File: src/rtl/store_unit.sv
// Store unit: aligns and formats SB/SH/SW stores into byte lanes, buffers them
// in an in-order FIFO and issues them to the data-memory write port.
module store_unit #(
  parameter int DEPTH  = 2,
  parameter int ADDR_W = 32
) (
  input  logic              clk,
  input  logic              rst_n,
  input  logic              req_valid,
  output logic              req_ready,
  input  logic [ADDR_W-1:0] req_addr,
  input  logic [31:0]       req_data,
  input  logic [2:0]        req_store_control,
  output logic              mem_valid,
  input  logic              mem_ready,
  output logic [ADDR_W-1:0] mem_addr,
  output logic [31:0]       mem_wdata,
  output logic [3:0]        mem_wstrb,
  output logic              misalign,
  output logic [ADDR_W-1:0] misalign_addr,
  output logic              busy
);

  localparam logic [2:0] CTRL_SB = 3'b000;
  localparam logic [2:0] CTRL_SH = 3'b001;
  localparam logic [2:0] CTRL_SW = 3'b010;

  localparam int PW = (DEPTH > 1) ? $clog2(DEPTH) : 1;
  localparam int CW = $clog2(DEPTH) + 1;
  localparam logic [CW-1:0] DEPTH_C = CW'(DEPTH);

  logic [ADDR_W-1:0] r_addr_q  [DEPTH];
  logic [31:0]       r_wdata_q [DEPTH];
  logic [3:0]        r_wstrb_q [DEPTH];

  logic [PW-1:0]     r_wptr;
  logic [PW-1:0]     r_rptr;
  logic [CW-1:0]     r_count;
  logic              r_misalign;
  logic [ADDR_W-1:0] r_misalign_addr;

  logic              w_misaligned;
  logic              w_accept;
  logic              w_enq;
  logic              w_deq;
  logic [31:0]       w_wdata;
  logic [3:0]        w_wstrb;
  logic [ADDR_W-1:0] w_word_addr;

  // Unknown control codes fall through to byte-store behaviour.
  always_comb begin
    w_misaligned = 1'b0;
    w_wdata      = {4{req_data[7:0]}};
    w_wstrb      = 4'b0001 << req_addr[1:0];
    case (req_store_control)
      CTRL_SH: begin
        w_misaligned = req_addr[0];
        w_wdata      = {2{req_data[15:0]}};
        w_wstrb      = req_addr[1] ? 4'b1100 : 4'b0011;
      end
      CTRL_SW: begin
        w_misaligned = (req_addr[1:0] != 2'b00);
        w_wdata      = req_data;
        w_wstrb      = 4'b1111;
      end
      default: ;
    endcase
  end

  assign w_word_addr = {req_addr[ADDR_W-1:2], 2'b00};
  assign req_ready   = (r_count != DEPTH_C);
  assign w_accept    = req_valid && req_ready;
  assign w_enq       = w_accept && !w_misaligned;
  assign w_deq       = mem_valid && mem_ready;

  always_ff @(posedge clk or negedge rst_n) begin
    if (!rst_n) begin
      r_wptr          <= '0;
      r_rptr          <= '0;
      r_count         <= '0;
      r_misalign      <= 1'b0;
      r_misalign_addr <= '0;
    end else begin
      if (w_enq) r_wptr <= r_wptr + PW'(1);
      if (w_deq) r_rptr <= r_rptr + PW'(1);
      if (w_enq && !w_deq)      r_count <= r_count + CW'(1);
      else if (!w_enq && w_deq) r_count <= r_count - CW'(1);
      r_misalign <= w_accept && w_misaligned;
      if (w_accept && w_misaligned) r_misalign_addr <= req_addr;
    end
  end

  // Payload storage needs no reset: outputs are gated by the occupancy count.
  always_ff @(posedge clk) begin
    if (w_enq) begin
      r_addr_q[r_wptr]  <= w_word_addr;
      r_wdata_q[r_wptr] <= w_wdata;
      r_wstrb_q[r_wptr] <= w_wstrb;
    end
  end

  assign mem_valid     = (r_count != '0);
  assign busy          = mem_valid;
  assign mem_addr      = mem_valid ? r_addr_q[r_rptr]  : '0;
  assign mem_wdata     = mem_valid ? r_wdata_q[r_rptr] : '0;
  assign mem_wstrb     = mem_valid ? r_wstrb_q[r_rptr] : '0;
  assign misalign      = r_misalign;
  assign misalign_addr = r_misalign_addr;

endmodule

File: config.mk
export PLATFORM = asap7
export DESIGN_NAME = store_unit
export DESIGN_NICKNAME = d
export VERILOG_FILES = /design/src/rtl/store_unit.sv
export SDC_FILE = /design/constraint.sdc
export NUM_CORES = 1
export LEC_CHECK = 0
export BUFFER_PORTS_ARGS = -buffer_cell BUFx2_ASAP7_75t_R
export CORE_MARGIN = 1
export CORE_UTILIZATION = 49
export CORNER = BC
export CTS_BUF_LIST = BUFx8_ASAP7_75t_R
export DETAILED_ROUTE_END_ITERATION = 7
export HOLD_SLACK_MARGIN = 8.0
export PLACE_DENSITY = 0.8
export SETUP_SLACK_MARGIN = 50.0
export SYNTH_ARGS = -nofsm -noshare
export SYNTH_HDL_FRONTEND = slang
export SYNTH_SLANG_ARGS = --single-unit
File: constraint.sdc
# times in ps, capacitances in fF
create_clock -name clk -period 469 [get_ports clk]
set_input_delay 70.35 -clock clk [delete_from_list [all_inputs] [get_ports clk]]
set_output_delay 70.35 -clock clk [all_outputs]
set_load 0.5 [all_outputs]
# Word level (Yosys, flattened, before mapping)
# Memory sizes are Yosys's and may differ from the RTL's.
# Index checks and enable logic that the tools add are counted.
# totals
n_memories,3
out_inout_bits,104
register_bits,37
mem_bits_rw,132
elab_cells,39
# op_classes
eq_ne,3
n_addsub,4
muxes,11
reduce_logical,12
shifts,1
# memory_table
memory,depth,word_bits,read_ports,rd_clocked_by_memory_dff,write_ports,line_no,source
r_wdata_q,2,32,1,0,1,33,logic [31:0] r_wdata_q [DEPTH];
r_addr_q,2,30,1,0,1,32,logic [ADDR_W-1:0] r_addr_q [DEPTH];
r_wstrb_q,2,4,1,0,1,34,logic [3:0] r_wstrb_q [DEPTH];
# ops
op,count
$mux W32,2
$pmux W32 S2,1
$mux W4,2
$pmux W4 S2,1
$logic_and A1 B1 Y1,6
$reduce_bool A2 Y1,3
$mux W2,2
$shl A1 B2 Y4 const A,1
$eq A3 B1 Y1 const B,1
$eq A3 B2 Y1 const B,1
$logic_not A1 Y1,3
$add A1 B1 Y1 const B,2
$add A2 B1 Y2 const B,1
$mux W1,2
$ne A2 B2 Y1 const B,1
$pmux W1 S2,1
$sub A2 B1 Y2 const B,1

# Logic depth before layout (Yosys ltp)
# Gate-level depths: netlist of the first run.
# depth
depth_word,8
ltp_mapped,7
depth_no_buf,4

# Worst setup path after synthesis of the first run
# No wires, ideal clock.
# synth_timing
path_kind,reg-to-output
start,register r_rptr
end,output mem_wdata[21]
path_buffers,3
slack_ps,255.6
stages_incl_launch_ff,6
required_ps,398.6
arrival_ps,143.0
cell_sequence,DFFASRHQNx1 BUFx2 BUFx2 BUFx2 NAND2x1 OA211x2
# synth_via
elab_chain_cells,2
# synth_lines
item,line_no,source
start: declaration,37,logic [PW-1:0] r_rptr;
start signal: assignment,85,if (w_deq) r_rptr <= r_rptr + PW'(1);
$mem_v2 Z2 W32,n/a,
$mux W32,105,assign mem_wdata = mem_valid ? r_wdata_q[r_rptr] : '0;
end: declaration,17,"output logic [31:0] mem_wdata,"
# No other way between the ends.

# Worst setup path in the final report of the first run
# layout_timing
start,register r_count[0]
end,output mem_wdata[19]
# layout_via
elab_chain_cells,2
# layout_lines
item,line_no,source
start: declaration,38,logic [CW-1:0] r_count;
start signal: assignment,86,if (w_enq && !w_deq) r_count <= r_count + CW'(1);
start signal: assignment,87,else if (!w_enq && w_deq) r_count <= r_count - CW'(1);
$reduce_bool A2 Y1,102,assign mem_valid = (r_count != '0);
$mux W32,105,
# No other way between the ends.

==> flow_summary.toml, run 1 <==
[outcome]
status = "finished, final reports clean"

[drt]
firstDrtPassIters = 4
num_vias = 10000
drtIter0Drc = 289
drc = 0
routed_via_density = 7.86
drtAntennaViolNets = 0
wl_mm = 3.01
wl_per_cell_um = 2.36

[power]
p_total_uw = 3050
power.density_mw_per_mm2 = 20800
irDropWorstVdd_uv = 6740
cellLeakagePower_uw = 0.0780

[clock_network]
cts.sinks = 169
ctsRootBufferMaster = "BUFx8"
insertion_delay_ps = 48
cts_setup_buffers = 0
cts_tree = "done"
ctsResizeCount = 0
path_clk_slew_ps = 16
ctsLongestPathBuffers = 2
cts_hold_buf = 0
cts-buffers-inserted = 17
h-tree-depth = 4

[placement]
numPortBuffers = 172
dp_hpwl_mm = 1.96
dpl-instance-area_sq_um = 142
gp_congestion = 0.556

[floorplanning]
fp.dieW_um = 18.4
ioPinCount = 175
core_sq_um = 264
dieArea_sq_um = 337
initial_core_util = 0.496
die_h_um = 18.4
rows = 60

[synthesis]
yosys.cell_types.count = 34
synth_flop_cell = "DFFHQNx1"
yosysSeqAreaShare = 0.401
yosysWarnings = 1
synth_seq_cells = 169
async_reset_ff_frac = 0.219
syn_area_per_cell_sq_um = 0.130
syn_area_sq_um = 131
synthCells = 1006

[cells_and_area]
nFillCells = 1359
fin_area_sq_um = 147
seq_area_sq_um = 52.5
diodes = 0
multiInputGateArea_sq_um = 63.0
syn_to_final_growth_pct = 12.0
layout.nets = 1216
finish.utilization = 0.556
layout-drive-gt1-share = 0.370

[global_routing]
grt_use_m3 = 0.211
grt.total_usage = 0.106
m2_usage = 0.245
m4_usage = 0.0273
grt_max_degree = 134
busiest_layer = "M2"
grt_pass1_vias = 8944
grt_remaining_overflow = 0
grt_pass1_wl_mm = 4.67

[setup_path]
cp_data_required_time_ps = 399
r2r_slack_ps = 174
critical_path_arrival_ps = 283
crit_type = "reg2out"
end_kind = "primary output"
cp-start-kind = "register"
crit_path_max_fanout = 44

[sta]
hold_viol_final = 0
period_share = 0.754
maxSlewHeadroom = 0.269
final.min_clock_period_ps = 354
rsz0062_at_grt = "no"
slew_viol_final = 0
fmax_mhz = 2830
setup_viol_count_final = 0
worst_clock_skew_ps = 3.73
worst_pin_slew_ps = 234
final.setup.tns_ps = 0

[min_path]
hold_path.class = "in2async"

[job]
maxCapViolCount = 0
final timing paths:
check                                             startpoint                           end  cells past startpoint
worst max-delay path                  r_count[0]$_DFFE_PN0P_                 mem_wdata[19]                      4
worst min-delay path                                   rst_n  misalign_addr[8]$_DFFE_PN0P_                      1
worst max register to register            r_wptr$_DFFE_PN0P_    r_wdata_q[0][21]$_DFFE_PP_                      3
worst min register to register  misalign_addr[0]$_DFFE_PN0P_  misalign_addr[0]$_DFFE_PN0P_                      1
max in group asynchronous                              rst_n  misalign_addr[1]$_DFFE_PN0P_                      1
min in group clk                misalign_addr[0]$_DFFE_PN0P_  misalign_addr[0]$_DFFE_PN0P_                      1
through the flow:
stage | instances | worst slack [ps] | hold WS (ps)
detailed placement | 1246 | 112 | 41.1
CTS | 1278 | 120 | 39.4
finish | 1278 | 115 | 40.3
global route | 1278 | 106 | 38.8
floorplan | 1043 | 256 | 38.1
global placement | 1246 | 117 | 40.0
critical path: stages, from the launching register on:
cell	delay, ps
DFFASRHQNx1	60
NAND2x1	50
BUFx3	49
OA211x2	45
BUFx2	14
layer usage:
metal | wire, um | up-vias
M7 | 0 | -
M6 | 0 | 0
M5 | 133 | 0
M4 | 314 | 143
M3 | 1470 | 713
M2 | 1090 | 5426
M1 | - | 3760
synth_stat cells, types with 2 or more instances:
master / n / area [sq um]
OR2x2: 2 / 0.175
BUFx2: 85 / 6.20
OR5x1: 16 / 1.87
BUFx6f: 4 / 0.583
OA22x2: 8 / 1.17
BUFx3: 11 / 0.962
AND2x2: 8 / 0.700
AND3x1: 11 / 0.962
INVx1: 168 / 7.35
DFFASRHQNx1: 37 / 14.0
DFFHQNx1: 132 / 38.5
AO31x2: 8 / 1.87
AND4x1: 76 / 7.76
OA21x2: 33 / 3.37
OR3x1: 4 / 0.350
OA31x2: 40 / 8.75
XNOR2x2: 4 / 0.642
AOI21x1: 27 / 3.15
AO32x1: 2 / 0.233
AO21x1: 132 / 11.5
NOR2x1: 3 / 0.262
OR4x1: 9 / 0.919
OA211x2: 106 / 12.4
NAND2x1: 70 / 6.12
cells in the final DEF, fill, tap and decap left out, types with 2 or more instances in the layout:
cell	count
AND2x2	8
AND3x1	11
AND4x1	76
AO21x1	132
AO31x2	8
AO32x1	2
AOI21x1	27
BUFx2	172
BUFx3	12
BUFx8	17
CKINVDCx5p33	2
DFFASRHQNx1	37
DFFHQNx1	132
INVx1	168
INVx2	4
INVx5	5
NAND2x1	70
NOR2x1	3
OA211x2	106
OA21x2	33
OA22x2	8
OA31x2	40
OR2x2	2
OR3x1	4
OR4x1	9
OR5x1	16
TIEHIx1	37
TIELOx1	2
XNOR2x2	4
flip-flops by register name, summed over array words and instances, names as in the netlist:
| register | count |
|---|---|
| misalign | 1 |
| r_count | 2 |
| r_rptr | 1 |
| r_wstrb_q | 8 |
| r_wptr | 1 |
| r_wdata_q | 64 |
| misalign_addr | 32 |
| r_addr_q | 60 |
where the power goes:
| part | leakage (uW) | total, uW | internal [uW] | switching (uW) |
|---|---|---|---|---|
| Combinational | 0.0499 | 1520 | 806 | 712 |
| Sequential | 0.0244 | 1120 | 995 | 128 |
| Clock | 0.00366 | 415 | 186 | 229 |
| Total | 0.0780 | 3050 | 1990 | 1070 |
logic make-up after synthesis:
kind of cell / Yosys count / synth area share
AO/OA/AOI/OAI: 359 / 0.327
buffers and inverters: 270 / 0.118
AND/OR/NAND/NOR: 202 / 0.148
flip-flops: 169 / 0.401
XOR/XNOR: 4 / 0.00489
other: 2 / 0.000667
area by class of cell:
| class | instances | area share |
|---|---|---|
| clock buffers | 17 | 0.0203 |
| well taps | 120 | 0.0238 |
| multi-input cells | 565 | 0.429 |
| clock inverters | 15 | 0.0138 |
| inverters | 168 | 0.0501 |
| tie cells | 39 | 0.0116 |
| flip-flops and latches | 169 | 0.358 |
| repair buffers | 185 | 0.0935 |
(Power assumes the default switching activity.)
==> run 2, diff against run 1 <==
==> constraint.sdc (replaced) <==
# times in ps, capacitances in fF
create_clock -name clk -period 360 [get_ports clk]
set_input_delay 54 -clock clk [delete_from_list [all_inputs] [get_ports clk]]
set_output_delay 54 -clock clk [all_outputs]
set_load 0.5 [all_outputs]
==> run 2 against run 1 <==
Net effect:
- first-iteration DRC count is 19% lower
- worst hold slack worse by 19 ps
- sequential power is 32% higher
- non-clock buffer count is 9 higher
- cell count is 0.70% higher
- wire length is 0.20% lower
- global-route usage hardly changed
- count of clock-buffer cells in the layout stayed put
- design area is 1.4% higher
- clock skew is 0.71 ps lower
- sequential share of layout area is 0.50 points lower
- combinational power is 29% higher
- largest cell class unchanged
- highest routed layer unchanged
==> flow_summary.toml, run 2 (same netlist as run 1, synthesis figures left out) <==
[clock_network]
path_clk_slew_ps = 16
insertion_delay_ps = 49
ctsLongestPathBuffers = 2
cts.sinks = 169
cts_tree = "done"
ctsResizeCount = 0
cts_hold_buf = 0
cts_setup_buffers = 0
ctsRootBufferMaster = "BUFx8"
h-tree-depth = 4
cts-buffers-inserted = 17

[power]
clkPwrFrac = 0.145
p_int_uw = 2590
cellLeakagePower_uw = 0.0796
power.density_mw_per_mm2 = 27000
combPwrFrac = 0.487
power_frac_seq = 0.368
irDropWorstVdd_uv = 9160
power_switching_uw = 1430
swShare = 0.355

[drt]
routed_via_density = 7.78
num_vias = 10000
wl_mm = 3.00
wl_per_cell_um = 2.33
drtIter0Drc = 235
drtAntennaViolNets = 0
firstDrtPassIters = 5
drc = 0

[setup_path]
timing.rr.end = "r_wstrb_q[0][2]$_DFFE_PP_"
critical_path_arrival_ps = 238
crit_type = "reg2out"
worstRegToRegCells = 6
cp_data_required_time_ps = 306
r2r_slack_ps = 100
crit_path_max_fanout = 22
end_kind = "primary output"
cp-start-kind = "register"
r2r_start = "r_count[1]$_DFFE_PN0P_"

[sta]
slew_viol_final = 0
rsz0062_at_grt = "no"
worst_pin_slew_ps = 137
period_share = 0.811
setup_viol_count_final = 0
fmax_mhz = 3420
worst_clock_skew_ps = 3.01
maxSlewHeadroom = 0.573
hold_viol_final = 0
final.setup.tns_ps = 0
final.min_clock_period_ps = 292
holdWs_ps = 21.8

[min_path]
hold_end = "r_wdata_q[0][11]$_DFFE_PP_"
hold_path_startpoint = "req_data[11]"
hold_path.class = "in2reg"
whs_path_depth = 3

[placement]
dp_hpwl_mm = 1.99
dpl-instance-area_sq_um = 143
numPortBuffers = 172
gp_congestion = 0.559

[floorplanning]
fp.dieW_um = 18.4
rows = 60
ioPinCount = 175
dieArea_sq_um = 337
die_h_um = 18.4
core_sq_um = 264
initial_core_util = 0.496

[cells_and_area]
largest_reg_flops = 64
final_common_cell = "BUFx2"
syn_to_final_growth_pct = 13.6
largest-register = "r_wdata_q"
nFillCells = 1368
diodes = 0
finish.utilization = 0.564
fin_area_sq_um = 149
layout.nets = 1225
final_cell_mix = "BUFx2 (172), INVx1 (167), AO21x1 (132), DFFHQNx1 (132), OA211x2 (106)"
layout-drive-gt1-share = 0.376

[job]
maxCapViolCount = 0

[global_routing]
grt_pass1_wl_mm = 4.66
grt.total_usage = 0.106
grt_remaining_overflow = 0
grt_pass1_vias = 9075
grt_max_degree = 70

[outcome]
status = "finished, final reports clean"
run 2: cell types whose count changed in the layout (fill, tap and decap cells not counted):
cell | before | now
CKINVDCx10 | 0 | 1
CKINVDCx6p67 | 1 | 2
INVx2 | 4 | 2
INVx4 | 1 | 0
INVx1 | 168 | 167
INVx3 | 1 | 0
BUFx3 | 12 | 16
CKINVDCx5p33 | 2 | 3
INVx6 | 0 | 2
INVx8 | 1 | 3
INVx5 | 5 | 3
BUFx6f | 1 | 6
run 2: how the worst max path moves through the flow:
stage / startpoint / endpoint / slack, ps
floorplan: r_rptr$_DFFE_PN0P_ / mem_wdata[21] / 163
finish: r_rptr$_DFFE_PN0P_ / mem_wdata[9] / 68
global route: r_rptr$_DFFE_PN0P_ / mem_wdata[12] / 61
global placement: req_store_control[1] / r_wstrb_q[0][2]$_DFFE_PP_ / 64
CTS: r_rptr$_DFFE_PN0P_ / mem_wdata[12] / 70
detailed placement: req_store_control[1] / r_wstrb_q[0][2]$_DFFE_PP_ / 62
run 2: cell type report:
cell class                 count  area (sq um)  share of cell area
clock buffer                  17          2.97              0.0200
multi-input combinational    565          63.0               0.423
sequential                   169          52.5               0.353
tie                           39          1.71              0.0115
clock inverter                15          3.05              0.0205
inverter                     168          7.36              0.0494
timing repair buffer         194          14.8              0.0995
tap                          120          3.50              0.0235
run 2: power groups by stage:
stage                     combinational, uW  sequential, uW  clock (uW)
final                                  1960            1480         583
after global routing                   2050            1490         608
after CTS                              1970            1480         584
after detailed placement               1960            1500           0
after global placement                 1940            1500           0
after floorplan                        1530            1470           0
run 2: metal layers:
layer | global-route usage | routed length [um] | vias to the layer above
M1 | - | - | 3778
M2 | 0.242 | 1090 | 5397
M3 | 0.216 | 1480 | 696
M4 | 0.0246 | 308 | 139
M5 | 0.0339 | 131 | 0
M6 | 0 | 0 | 0
M7 | 0 | 0 | -
run 2: through the flow:
step	power (uW)	worst slack (ps)	std cells
floorplan	3000	163	1043
global placement	3440	63.9	1255
detailed placement	3460	61.9	1255
CTS	4030	69.6	1287
global route	4150	61.4	1287
finish	4020	67.9	1287
run 2: worst max-delay path: stages (launching register included):
cell         delay [ps]
DFFASRHQNx1          85
BUFx3                42
NAND2x1              18
OA211x2              21
BUFx2                13
==> run 3, diff against run 2 <==
--- a/config.mk
+++ b/config.mk
@@ -12,7 +12,7 @@
 export CTS_BUF_LIST = BUFx8_ASAP7_75t_R
 export DETAILED_ROUTE_END_ITERATION = 7
 export HOLD_SLACK_MARGIN = 8.0
-export PLACE_DENSITY = 0.8
+export PLACE_DENSITY = 0.83
 export SETUP_SLACK_MARGIN = 50.0
 export SYNTH_ARGS = -nofsm -noshare
 export SYNTH_HDL_FRONTEND = slang
==> constraint.sdc (replaced) <==
# times in ps, capacitances in fF
create_clock -name clk -period 260 [get_ports clk]
set_input_delay 39 -clock clk [delete_from_list [all_inputs] [get_ports clk]]
set_output_delay 39 -clock clk [all_outputs]
set_load 0.5 [all_outputs]
==> run 3 against run 2 <==
Net effect:
- count of clock-buffer cells in the layout up 1
- flip-flop and latch count is the same
- critical path type unchanged
- critical endpoint is now mem_wdata[5]
- highest routed layer unchanged
- largest cell class unchanged
- via count grew 2.0%
==> flow_summary.toml, run 3 (same netlist as run 1, synthesis figures left out) <==
[drt]
firstDrtPassIters = 4
routed_via_density = 7.73
num_vias = 10200
drc = 0
drtIter0Drc = 296
wl_mm = 3.19
wl_per_cell_um = 2.41
drtAntennaViolNets = 0

[clock_network]
h-tree-depth = 4
cts_tree = "done"
path_clk_slew_ps = 17
cts-buffers-inserted = 17
insertion_delay_ps = 49
ctsRootBufferMaster = "BUFx8"
ctsLongestPathBuffers = 2
cts.sinks = 169

[cells_and_area]
final_cell_mix = "INVx1 (166), BUFx2 (163), AO21x1 (132), DFFHQNx1 (132), OA211x2 (106)"
layout-drive-gt1-share = 0.401
nFillCells = 1273
largest_reg_flops = 64
finish.utilization = 0.584
layoutNonFillerInstCount = 1321
final_common_cell = "INVx1"
layout.nets = 1259
syn_to_final_growth_pct = 17.8
diodes = 0
largest-register = "r_wdata_q"

[global_routing]
grt_pass1_vias = 9382
grt_pass1_wl_mm = 4.85
grt_remaining_overflow = 0
grt_max_degree = 52
grt.total_usage = 0.111

[floorplanning]
ioPinCount = 175
dieArea_sq_um = 337
core_sq_um = 264
die_h_um = 18.4
initial_core_util = 0.496
fp.dieW_um = 18.4
rows = 60

[setup_path]
cp_data_required_time_ps = 221
cp_slowest_stage_delay_ps = 49
crit_type = "reg2out"
cpMostUsedCell = "BUFx6f"
crit_path_max_fanout = 11
worstRegToRegCells = 6
end_kind = "primary output"
cp-start-kind = "register"
worstPathCellList = "BUFx6f, BUFx6f, NAND2x1, OA211x2, BUFx2"
critical_path_arrival_ps = 194
crit_slowest_cell = "DFFASRHQNx1"

[outcome]
status = "finished, final reports clean"

[sta]
slew_viol_final = 0
final.setup.tns_ps = 0
fmax_mhz = 4290
rsz0062_at_grt = "yes"
maxSlewHeadroom = 0.531
setup_viol_count_final = 0
period_share = 0.898
worst_clock_skew_ps = 3.47
hold_viol_final = 0
final.min_clock_period_ps = 233
worst_pin_slew_ps = 150

[power]
power.density_mw_per_mm2 = 38100
irDropWorstVdd_uv = 12500
cellLeakagePower_uw = 0.0852
p_total_uw = 5880

[placement]
gp_congestion = 0.574
numPortBuffers = 172
dp_hpwl_mm = 2.06
placed_cells = 1267

[job]
maxCapViolCount = 0

[min_path]
hold_path.class = "in2async"
==> run 3: what timing repair did <==
action | 4_1_cts | 5_1_grt
hold endpoints to repair | 5 | 4
pin swaps | 14 | 11
setup buffers | 7 | 0
gates cloned | 6 | 3
resized for setup | 37 | 27
hold buffers | 3 | 3
endpoints found under the setup margin | 91 | 123
==> run 3: per-layer routing <==
layer,part of all wire,GRT usage,wire (um)
M5,0.038,0.0307,122
M6,0,0,0
M7,0,0,0
M2,0.35,0.247,1130
M4,0.11,0.0338,361
M3,0.49,0.229,1580
==> run 3: layout make-up <==
| type | instances | area, sq um | share of cell area |
|---|---|---|---|
| multi-input cells | 566 | 63.7 | 0.413 |
| flip-flops and latches | 169 | 52.5 | 0.340 |
| repair buffers | 227 | 19.8 | 0.129 |
| inverters | 168 | 7.38 | 0.0478 |
| well taps | 120 | 3.50 | 0.0227 |
| clock buffers | 18 | 3.15 | 0.0204 |
| clock inverters | 14 | 2.60 | 0.0168 |
| tie cells | 39 | 1.71 | 0.0111 |
==> run 3: final timing paths <==
kind	start	to	slack, ps
worst max-delay path	r_rptr$_DFFE_PN0P_	mem_wdata[5]	27
worst min-delay path	rst_n	misalign_addr[9]$_DFFE_PN0P_	8
worst max register to register	r_count[1]$_DFFE_PN0P_	r_addr_q[1][2]$_DFFE_PP_	51
worst min register to register	misalign_addr[0]$_DFFE_PN0P_	misalign_addr[0]$_DFFE_PN0P_	41
max in group asynchronous	rst_n	misalign_addr[1]$_DFFE_PN0P_	219
min in group clk	req_data[8]	r_wdata_q[0][8]$_DFFE_PP_	10
==> run 3: critical path: cells and delay by family, from the launching register on <==
kind | cells | cell delay (ps)
buffers and inverters | 3 | 53
DFF | 1 | 49
and+or+nand+nor | 1 | 7
AOI/OAI and AO/OA | 1 | 28
==> run 3: metrics by stage <==
| step | cell area [sq um] | hold slack (ps) | setup WS [ps] |
|---|---|---|---|
| 6_report | 154 | 8.35 | 26.6 |
| 5_1_grt | 154 | 8.10 | 22.1 |
| 4_1_cts | 153 | 8.40 | 28.9 |
| 3_5_place_dp | 144 | 40.3 | 26.2 |
| 3_3_place_gp | 144 | 39.6 | 29.0 |
| 2_1_floorplan | 133 | 22.1 | 67.7 |
==> run 3: power breakdown <==
group	internal (uW)	total, uW	switching, uW
combinational	1650	3030	1380
clock	369	823	454
sequential	1790	2030	237
